[src/rtl/serial_sub_pkg.sv]
// Shared types and defaults for the bit-serial subtractor.
// Optional feature macro: SERIAL_SUB_OVF_EN (signed overflow output).
package serial_sub_pkg;

  // Default operand width.
  localparam int SUB_W_DEFAULT = 8;

  // Controller states: waiting for start, shifting bits, result pulse.
  typedef enum logic [1:0] {
    IDLE = 2'd0,
    RUN  = 2'd1,
    DONE = 2'd2
  } sub_state_t;

endpackage

[src/rtl/full_subtractor.sv]
// One-bit full-subtractor cell: d = x - y - bin, with borrow out.
module full_subtractor (
  input  logic x,
  input  logic y,
  input  logic bin,
  output logic d,
  output logic bo
);

  // Difference bit and borrow-out; borrow when x < y + bin.
  always_comb begin
    d  = x ^ y ^ bin;
    bo = (~x & y) | (~(x ^ y) & bin);
  end

endmodule

[src/rtl/serial_subtractor.sv]
// Bit-serial subtractor: diff = a - b - bin over W cycles, LSB first,
// using one full-subtractor cell and a single borrow flop.
// Optional feature macro: SERIAL_SUB_OVF_EN adds the signed overflow
// output 'ovf' together with its register and the operand MSB captures.
module serial_subtractor
  import serial_sub_pkg::*;
#(
  parameter int W = SUB_W_DEFAULT
) (
  input  logic         clk,
  input  logic         rst_n,
  input  logic         start,
  input  logic [W-1:0] a,
  input  logic [W-1:0] b,
  input  logic         bin,
  output logic         busy,
  output logic         done,
  output logic [W-1:0] diff,
`ifdef SERIAL_SUB_OVF_EN
  output logic         ovf,
`endif
  output logic         bout
);

  localparam int CW = $clog2(W);

  sub_state_t    state;
  sub_state_t    state_next;
  logic [W-1:0]  a_sh;
  logic [W-1:0]  b_sh;
  logic [W-1:0]  res;
  logic          br;
  logic [CW-1:0] cnt;
  logic          bout_q;
  logic          cell_d;
  logic          cell_bo;
  logic          last_bit;

`ifdef SERIAL_SUB_OVF_EN
  logic          a_msb;
  logic          b_msb;
  logic          ovf_q;
`endif

  // The single cell sees the current LSBs of the operand shifters.
  full_subtractor u_cell (
    .x   (a_sh[0]),
    .y   (b_sh[0]),
    .bin (br),
    .d   (cell_d),
    .bo  (cell_bo)
  );

  assign last_bit = (cnt == CW'(W - 1));

  // State register.
  always_ff @(posedge clk or negedge rst_n) begin
    if (!rst_n) begin
      state <= IDLE;
    end else begin
      state <= state_next;
    end
  end

  // Next-state logic; start is only honoured in IDLE, no queueing.
  always_comb begin
    state_next = state;
    case (state)
      IDLE:    if (start) state_next = RUN;
      RUN:     if (last_bit) state_next = DONE;
      DONE:    state_next = IDLE;
      default: state_next = IDLE;
    endcase
  end

  // Datapath: load operands on accepted start, shift one bit per RUN edge.
  always_ff @(posedge clk or negedge rst_n) begin
    if (!rst_n) begin
      a_sh   <= '0;
      b_sh   <= '0;
      res    <= '0;
      br     <= 1'b0;
      cnt    <= '0;
      bout_q <= 1'b0;
    end else begin
      case (state)
        IDLE: begin
          if (start) begin
            a_sh <= a;
            b_sh <= b;
            br   <= bin;
            cnt  <= '0;
          end
        end
        RUN: begin
          res  <= {cell_d, res[W-1:1]};
          a_sh <= a_sh >> 1;
          b_sh <= b_sh >> 1;
          br   <= cell_bo;
          cnt  <= cnt + 1'b1;
          if (last_bit) begin
            bout_q <= cell_bo;
          end
        end
        default: ;
      endcase
    end
  end

`ifdef SERIAL_SUB_OVF_EN
  // Signed overflow: operand signs differ and result sign differs from a.
  always_ff @(posedge clk or negedge rst_n) begin
    if (!rst_n) begin
      a_msb <= 1'b0;
      b_msb <= 1'b0;
      ovf_q <= 1'b0;
    end else begin
      if (state == IDLE && start) begin
        a_msb <= a[W-1];
        b_msb <= b[W-1];
      end
      if (state == RUN && last_bit) begin
        ovf_q <= (a_msb ^ b_msb) & (a_msb ^ cell_d);
      end
    end
  end

  assign ovf = ovf_q;
`endif

  // Outputs come straight from flops or decoded state only.
  assign busy = (state != IDLE);
  assign done = (state == DONE);
  assign diff = res;
  assign bout = bout_q;

endmodule

[config.mk]
export PLATFORM = ihp-sg13g2
export DESIGN_NAME = serial_subtractor
export DESIGN_NICKNAME = d
export VERILOG_FILES = /design/src/rtl/serial_sub_pkg.sv /design/src/rtl/full_subtractor.sv /design/src/rtl/serial_subtractor.sv
export SDC_FILE = /design/constraint.sdc
export NUM_CORES = 1
export LEC_CHECK = 0
export ABC_AREA = 1
export BUFFER_PORTS_ARGS = -buffer_cell sg13g2_buf_4
export CAP_MARGIN = 20
export CORE_AREA = 20 20 94 97
export DETAILED_ROUTE_END_ITERATION = 8
export DIE_AREA = 0 0 114 117
export HOLD_SLACK_MARGIN = 0.12
export PLACE_DENSITY = 0.83
export SYNTH_ARGS = -nofsm -noshare
export SYNTH_HDL_FRONTEND = slang
export SYNTH_HIERARCHICAL = 1
export SYNTH_SLANG_ARGS = --single-unit
[constraint.sdc]
create_clock -name clk -period 0.8 [get_ports clk]
set_input_delay 0.08 -clock clk [delete_from_list [all_inputs] [get_ports clk]]
set_output_delay 0.08 -clock clk [all_outputs]
set_load 0.01 [all_outputs]
==> impl_metrics.yaml, run 1 <==
timing:
  tightest_slew_ns: 0.204
  skew_ns: 0.00773
  fin_crit_sh: 1.10
  finalSetupViolations: 29
  relSlewSlack: 0.918
  period_minus_slack_ns: 0.877
  finalMaxSlewViolations: 0
  fmax_ghz: 1.14
  drv_fanout: 0
  hold_viol: 0
  finalWorstSetupSlack_ns: -0.0768
  rsz0062_at_grt: "yes"
yosys:
  syn_inst: 197
  syn_area_um2: 2960
  ys_warn_count: 4
  syn_area_per_cell_um2: 15.0
  synth.distinct_cells: 16
  synthesis.nets: 217
  ys_seq_elements: 31
  seq_area_frac_synth: 0.513
clock_network:
  cts.sinks: 31
  cts-root-buf: "buf_4"
  cts-htree-levels: 3
  cts_tree: "built"
  cts_buffer_depth: 2
  insertion_delay_ns: 0.22
  cts_buffers: 9
  clkTransAtPathRegs_ns: 0.04
floorplanning:
  fp.dieW_um: 114
  tap_cells: 0
  die-area_um2: 13300
  start_util: 0.562
  num_rows: 19
  core_area_um2: 5270
  ios: 31
  die_h_um: 117
layout:
  diodes: 0
  nNetsFinal: 308
  fillers: 166
  drive_gt1_frac: 0.436
  syn_to_final_growth_pct: 46.7
  final_area_um2: 4350
detailed_routing:
  drc_errors: 0
  route.metal4.wl_um: 429
  vias: 1629
  route.metal3.wl_um: 2500
  metal2Wirelength_um: 3870
  first_iter_violations: 101
  postRouteAntennaNets: 0
  first_pass_iters: 4
  vias_per_cell: 5.68
  routed_wl_um: 6800
  wl_per_cell_um: 23.7
global_route:
  grt_overflow: 0
  grt_pass1_vias: 1579
  antenna_found_initial: 0
  grt_max_degree: 9
  grt_use_total: 0.0700
  grt_pass1_wl_um: 10000
pwr:
  p_total_mw: 7.30
  ir_worst_vdd_mv: 18.0
  cellPowerDensity_nw_per_um2: 1680
  leakage_nw: 108
critical_path:
  worst-endpoint-arrival_ns: 0.98
  endpoint_kind: "flop"
  reg2reg_depth: 8
  startpoint_type: "flop"
  r2r-end: "br"
  worstPathRequired_ns: 0.90
  worstPathMaxFanout: 4
  rr_startpoint: "a_sh[0]"
  reg2reg_slack_ns: -0.08
  path_class: "reg -> reg"
placement:
  gp_congestion: 0.509
  dpl_cell_area_um2: 3540
  port_buffers: 30
  dp_hpwl_um: 4030
outcome:
  violations: "setup timing"
  status: "finished with violations"
flow_run:
  drv_cap: 0
min_path:
  hold_start: "a_sh[4]"
  min_to: "a_sh[4]"
  worstHoldPathCells: 2
  hp-class: "reg -> reg"
-- how the worst max path moves through the flow --
stage | from | to | slack (ns) | depth (start not counted)
after floorplan | state[1] | a_sh[7] | 0.05 | 6
after global placement | state[0] | a_sh[7] | 0.02 | 5
after detailed placement | b_sh[0] | br | -0.01 | 8
after CTS | state[1] | done | -0.02 | 5
after global routing | state[0] | a_sh[0] | -0.12 | 7
final | a_sh[0] | br | -0.08 | 8
-- cell type report --
type	instances	area (µm²)	share of cell area
clock buffer	9	131	0.0301
clock inverter	1	5.44	0.00125
inverter	16	109	0.0250
multi-input combinational	141	1290	0.296
sequential	31	1530	0.351
timing repair buffer	89	1290	0.297
-- metal layers --
layer | vias to the layer above | part of all wire | GRT usage
Metal5 | - | 0 | 0
Metal4 | 0 | 0.063 | 0
Metal3 | 81 | 0.37 | 0.0941
Metal2 | 730 | 0.57 | 0.197
Metal1 | 818 | - | -
-- synth_stat cells (all sizes together) --
library cell  number  area share
dfrbpq            31        0.51
buf                9       0.058
inv               16       0.037
o21ai             13       0.040
a21oi              1      0.0031
nand2             99        0.26
nand3             21       0.064
nand2b             1      0.0031
nor2               6       0.018
-- cell families (layout without fill, tap and decap cells) --
group,after synthesis,count (layout),share of synthesized area
AOI/OAI and AO/OA,14,14,0.0429
DFF,31,31,0.513
and+or+nand+nor,127,127,0.350
buffers and inverters,25,115,0.0943
-- state kept, by name, indices dropped and copies added, names as in the netlist --
signal / flops
br: 1
bout: 1
cnt: 3
diff: 8
b_sh: 8
state: 2
a_sh: 8
-- stage by stage --
stage / std cells / worst slack (ns) / TNS [ns] / util / hold WS, ns
2_1_floorplan: 197 / 0.0501 / 0 / - / 0.177
3_3_place_gp: 248 / 0.0198 / 0 / 0.670 / 0.258
3_5_place_dp: 248 / -0.0102 / -0.0193 / 0.670 / 0.264
4_1_cts: 282 / -0.0204 / -0.0349 / 0.783 / 0.294
5_1_grt: 287 / -0.116 / -2.44 / 0.824 / 0.317
6_report: 287 / -0.0768 / -1.11 / 0.824 / 0.294
-- power by group --
part | switching (mW) | total (mW) | internal (mW)
combinational | 1.60 | 3.18 | 1.57
sequential | 0.296 | 3.35 | 3.05
clock | 0.361 | 0.775 | 0.414
-- critical path, stage by stage, from the launching register on --
cell,delay [ns]
dfrbpq_2,0.21
inv_2,0.05
nand2_2,0.04
nand3_1,0.10
nand2_1,0.09
nand3_1,0.13
nand2_2,0.06
nand2_2,0.05
nand2_2,0.03
-- layout by cell type, fill, tap and decap left out, types with 12 or more instances in the layout --
master,n
nand2_1,51
nand2_2,48
buf_4,39
dfrbpq_1,27
nand3_1,21
dlygate4sd3_1,19
buf_1,16
inv_1,13
o21ai_1,13
buf_8,12
-- repair_timing --
action | CTS | global route
hold buffers | 19 | 0
gates resized for setup | 18 | 41
pin swaps | 3 | 11
hold endpoints to repair | 20 | 0
setup buffers | 5 | 5
setup endpoints to repair | 11 | 32
No activity file was read; power rests on OpenSTA's default activity.
==> run 2: changes to the inputs <==
--- a/config.mk
+++ b/config.mk
@@ -8,11 +8,11 @@
 export ABC_AREA = 1
 export BUFFER_PORTS_ARGS = -buffer_cell sg13g2_buf_4
 export CAP_MARGIN = 20
-export CORE_AREA = 20 20 94 97
+export CORE_AREA = 20 20 95 98
 export DETAILED_ROUTE_END_ITERATION = 8
-export DIE_AREA = 0 0 114 117
+export DIE_AREA = 0 0 115 118
 export HOLD_SLACK_MARGIN = 0.12
-export PLACE_DENSITY = 0.83
+export PLACE_DENSITY = 0.81
 export SYNTH_ARGS = -nofsm -noshare
 export SYNTH_HDL_FRONTEND = slang
 export SYNTH_HIERARCHICAL = 1
==> impl_metrics.yaml, run 2 (synthesized netlist as in run 1, its figures left out) <==
min_path:
  hold_start: "diff[0]"
  hp-class: "reg -> reg"
detailed_routing:
  vias_per_cell: 5.54
  route.metal4.wl_um: 379
  wl_per_cell_um: 23.3
  metal2Wirelength_um: 3900
  drc_errors: 0
  vias: 1558
  route.metal3.wl_um: 2270
  routed_wl_um: 6560
  first_iter_violations: 147
  postRouteAntennaNets: 0
  first_pass_iters: 4
critical_path:
  path_class: "reg -> reg"
  worstPathMaxFanout: 5
  worstPathRequired_ns: 0.90
  worst-endpoint-arrival_ns: 0.97
  startpoint_type: "flop"
  rr_startpoint: "state[0]"
  endpoint_kind: "flop"
  reg2reg_slack_ns: -0.07
  startpoint: "state[0]"
floorplanning:
  fp.dieW_um: 115
  die_h_um: 118
  core_area_um2: 5340
  die-area_um2: 13600
  start_util: 0.554
  num_rows: 19
  ios: 31
  tap_cells: 0
pwr:
  leakage_nw: 111
  cellPowerDensity_nw_per_um2: 1660
  p_total_mw: 6.96
  ir_worst_vdd_mv: 11.2
timing:
  skew_ns: 0.00712
  period_minus_slack_ns: 0.871
  finalSetupViolations: 23
  hold_viol: 0
  finalSetupTns_ns: -1.00
  finalMaxSlewViolations: 0
  drv_fanout: 0
  tightest_slew_ns: 0.196
  finalWorstSetupSlack_ns: -0.0713
  fmax_ghz: 1.15
  fin_crit_sh: 1.09
  relSlewSlack: 0.922
  rsz0062_at_grt: "yes"
layout:
  drive_gt1_frac: 0.374
  syn_to_final_growth_pct: 41.2
  fillers: 227
  postLayoutCoreUtil: 0.783
  instances_no_fill: 281
  final_common_cell: "nand2_1"
  most-common-layout-cells: "69 x nand2_1, 43 x buf_4, 30 x nand2_2, 27 x dfrbpq_1, 21 x nand3_1"
  nNetsFinal: 302
  diodes: 0
global_route:
  grtUsagemetal3: 0.0856
  grt_use_total: 0.0662
  grt_pass1_vias: 1496
  grt_pass1_wl_um: 9630
  grt_use_metal4: 0.00138
  grt_max_degree: 9
  antenna_found_initial: 0
  grt_overflow: 0
  top_usage_layer: "Metal2"
  grtUsagemetal2: 0.188
placement:
  dp_slack_ns: -0.0423
  dp_cells: 246
  port_buffers: 30
  dp_hpwl_um: 4090
  gp_congestion: 0.496
outcome:
  status: "finished with violations"
  violations: "setup timing"
clock_network:
  clkTransAtPathRegs_ns: 0.04
  cts_tree: "built"
  cts_buffers: 9
  cts.sinks: 31
  insertion_delay_ns: 0.22
  cts-root-buf: "buf_4"
  cts-htree-levels: 3
  cts_buffer_depth: 2
flow_run:
  drv_cap: 0
run 2: cell count changes in the layout (fill, tap and decap cells not counted):
cell     change
nand2_2     -18
nand2_1     +18
buf_4        +4
buf_1        -4
buf_8        -5
buf_2        -1
run 2: final timing paths:
kind                                 to  cells past startpoint
worst max-delay path            b_sh[6]                      6
worst max register to register  b_sh[6]                      6
worst min register to register  diff[0]                      2
max in group asynchronous       a_sh[0]                      3
worst min-delay path            diff[0]                      2
min in group asynchronous       diff[5]                      2
run 2: cell type report:
cell class	count	area [µm²]	area share
inverter	16	109	0.0260
timing repair buffer	83	1190	0.285
clock buffer	9	131	0.0312
sequential	31	1530	0.365
clock inverter	1	5.44	0.00130
multi-input combinational	141	1220	0.292
run 2: stage by stage:
| stage | instance area, µm² | hold slack [ns] |
|---|---|---|
| after floorplan | 2960 | 0.177 |
| after global placement | 3550 | 0.255 |
| after detailed placement | 3550 | 0.258 |
| after CTS | 4080 | 0.277 |
| after global routing | 4180 | 0.309 |
| final | 4180 | 0.294 |
run 2: per-layer routing:
metal | up-vias | part of all wire
Metal4 | 0 | 0.058
Metal2 | 676 | 0.59
Metal1 | 808 | -
Metal5 | - | 0
Metal3 | 74 | 0.35
run 2: timing repair:
action / CTS / global route
hold endpoints to repair: 22 / 0
setup endpoints to repair: 24 / 30
pin swaps: 3 / 2
hold buffers: 19 / 0
setup buffers: 5 / 2
resized for setup: 13 / 21
run 2: where the power goes:
| part | switching (mW) | internal (mW) |
|---|---|---|
| registers | 0.277 | 3.05 |
| clock network | 0.367 | 0.414 |
| logic | 1.46 | 1.39 |
run 2: critical path, stage by stage (launching register included):
cell and delay, ns:
dfrbpq_2 0.21, o21ai_1 0.18, buf_8 0.15, inv_8 0.03
buf_2 0.09, nand2_1 0.05, nand2_1 0.05
==> run 3: changes to the inputs <==
--- a/config.mk
+++ b/config.mk
@@ -13,6 +13,7 @@
 export DIE_AREA = 0 0 115 118
 export HOLD_SLACK_MARGIN = 0.12
 export PLACE_DENSITY = 0.81
+export RECOVER_POWER = 25
 export SYNTH_ARGS = -nofsm -noshare
 export SYNTH_HDL_FRONTEND = slang
 export SYNTH_HIERARCHICAL = 1
==> impl_metrics.yaml, run 3 (synthesized netlist as in run 1, its figures left out) <==
detailed_routing:
  metal2Wirelength_um: 3850
  vias: 1535
  first_pass_iters: 4
  route.metal3.wl_um: 2290
  routed_wl_um: 6550
  first_iter_violations: 148
  postRouteAntennaNets: 0
  wl_per_cell_um: 23.3
  drc_errors: 0
  route.metal4.wl_um: 409
  vias_per_cell: 5.46
floorplanning:
  num_rows: 19
  tap_cells: 0
  die-area_um2: 13600
  die_h_um: 118
  start_util: 0.554
  ios: 31
  fp.dieW_um: 115
  core_area_um2: 5340
outcome:
  violations: "setup timing"
  status: "finished with violations"
timing:
  tightest_slew_ns: 0.195
  finalMaxSlewViolations: 0
  hold_viol: 0
  drv_fanout: 0
  finalWorstSetupSlack_ns: -0.0694
  period_minus_slack_ns: 0.869
  rsz0062_at_grt: "yes"
  fmax_ghz: 1.15
  finalSetupViolations: 22
  relSlewSlack: 0.922
  fin_crit_sh: 1.09
  skew_ns: 0.00618
critical_path:
  worst-endpoint-arrival_ns: 0.97
  worstPathMaxFanout: 5
  cp-endpoint: "b_sh[6]"
  endpoint_kind: "flop"
  r2r-end: "b_sh[6]"
  path_cells: "o21ai_1, buf_8, inv_8, buf_2, nand2_1, nand2_1"
  worstPathRequired_ns: 0.90
  startpoint_type: "flop"
  startpoint: "state[0]"
  crit_top_cell: "nand2_1"
  cp_slowest_cell: "dfrbpq_2"
  reg2reg_depth: 6
  rr_startpoint: "state[0]"
  reg2reg_slack_ns: -0.07
  path_class: "reg -> reg"
  max_stage_delay_ns: 0.21
clock_network:
  cts_buffers: 9
  cts-root-buf: "buf_4"
  cts.sinks: 31
  clkTransAtPathRegs_ns: 0.04
  insertion_delay_ns: 0.22
  cts_tree: "built"
  cts_buffer_depth: 2
  cts-htree-levels: 3
layout:
  most-common-layout-cells: "69 x nand2_1, 37 x buf_4, 30 x nand2_2, 27 x dfrbpq_1, 21 x nand3_1"
  multiInputGateArea_um2: 1220
  fillers: 229
  instances_no_fill: 281
  syn_to_final_growth_pct: 40.7
  postLayoutCoreUtil: 0.780
  nNetsFinal: 302
  diodes: 0
  regArea_um2: 1530
  final_area_um2: 4170
  final_common_cell: "nand2_1"
  drive_gt1_frac: 0.352
global_route:
  grt_pass1_wl_um: 9630
  grt_pass1_vias: 1496
  grt_overflow: 0
  antenna_found_initial: 0
  grt_max_degree: 9
  grt_use_total: 0.0662
pwr:
  leakage_nw: 111
  cellPowerDensity_nw_per_um2: 1660
  ir_worst_vdd_mv: 11.0
placement:
  port_buffers: 30
  dp_cells: 246
  dpl_cell_area_um2: 3550
  gp_congestion: 0.496
  dp_hpwl_um: 4090
flow_run:
  drv_cap: 0
min_path:
  hp-class: "reg -> reg"
  worstHoldPathCells: 2
run 3: changes by cell type in the layout (fill, tap and decap cells not counted), sizes merged:
| cell | change |
|---|---|
| buf | -4 |
| dlygate4sd1 | +3 |
| dlygate4sd2 | +1 |
run 3: power breakdown:
part           internal (mW)  total (mW)  switching (mW)
Combinational           1.35        2.81            1.45
Clock                  0.414       0.779           0.364
Sequential              3.05        3.32           0.272
Total                   4.82        6.91            2.09
run 3: how the worst min path moves through the flow:
stage,endpoint,from,slack (ns)
after floorplan,a_sh[0],rst_n,0.18
after global placement,a_sh[7],a[7],0.26
after detailed placement,b_sh[7],b[7],0.26
after CTS,a_sh[0],start,0.28
after global routing,diff[0],diff[0],0.31
final,diff[0],diff[0],0.29
run 3: critical path, delay by kind of cell, from the launching register on:
kind / cells / cell delay, ns
buffers and inverters: 3 / 0.26
DFF: 1 / 0.21
AOI/OAI and AO/OA: 1 / 0.18
and+or+nand+nor: 2 / 0.10
run 3: final cells by class:
class,count,share of cell area
inverter,16,0.0261
timing repair buffer,83,0.282
multi-input combinational,141,0.293
clock buffer,9,0.0313
sequential,31,0.366
clock inverter,1,0.00131
run 3: repair_timing:
action,CTS,global route
gates cloned,0,0
pin swaps,3,2
setup endpoints to repair,24,30
hold buffers,19,0
setup buffers,5,2
endpoints found under the hold margin,22,0
gates resized for setup,13,21
run 3: routing by layer:
layer | global-route usage | vias to the layer above | share of wire
Metal1 | - | 807 | -
Metal2 | 0.188 | 662 | 0.59
Metal3 | 0.0856 | 66 | 0.35
Metal4 | 0.00138 | 0 | 0.062
Metal5 | 0 | - | 0
run 3: per-stage QoR:
step	hold WS, ns	setup TNS, ns	total power, mW	setup slack [ns]
final	0.290	-0.942	6.91	-0.0694
after CTS	0.277	-0.127	6.70	-0.0248
after detailed placement	0.258	-0.334	5.69	-0.0423
after floorplan	0.177	0	4.85	0.0501
after global placement	0.255	-0.0134	5.62	-0.00737
after global routing	0.307	-1.96	7.30	-0.0992
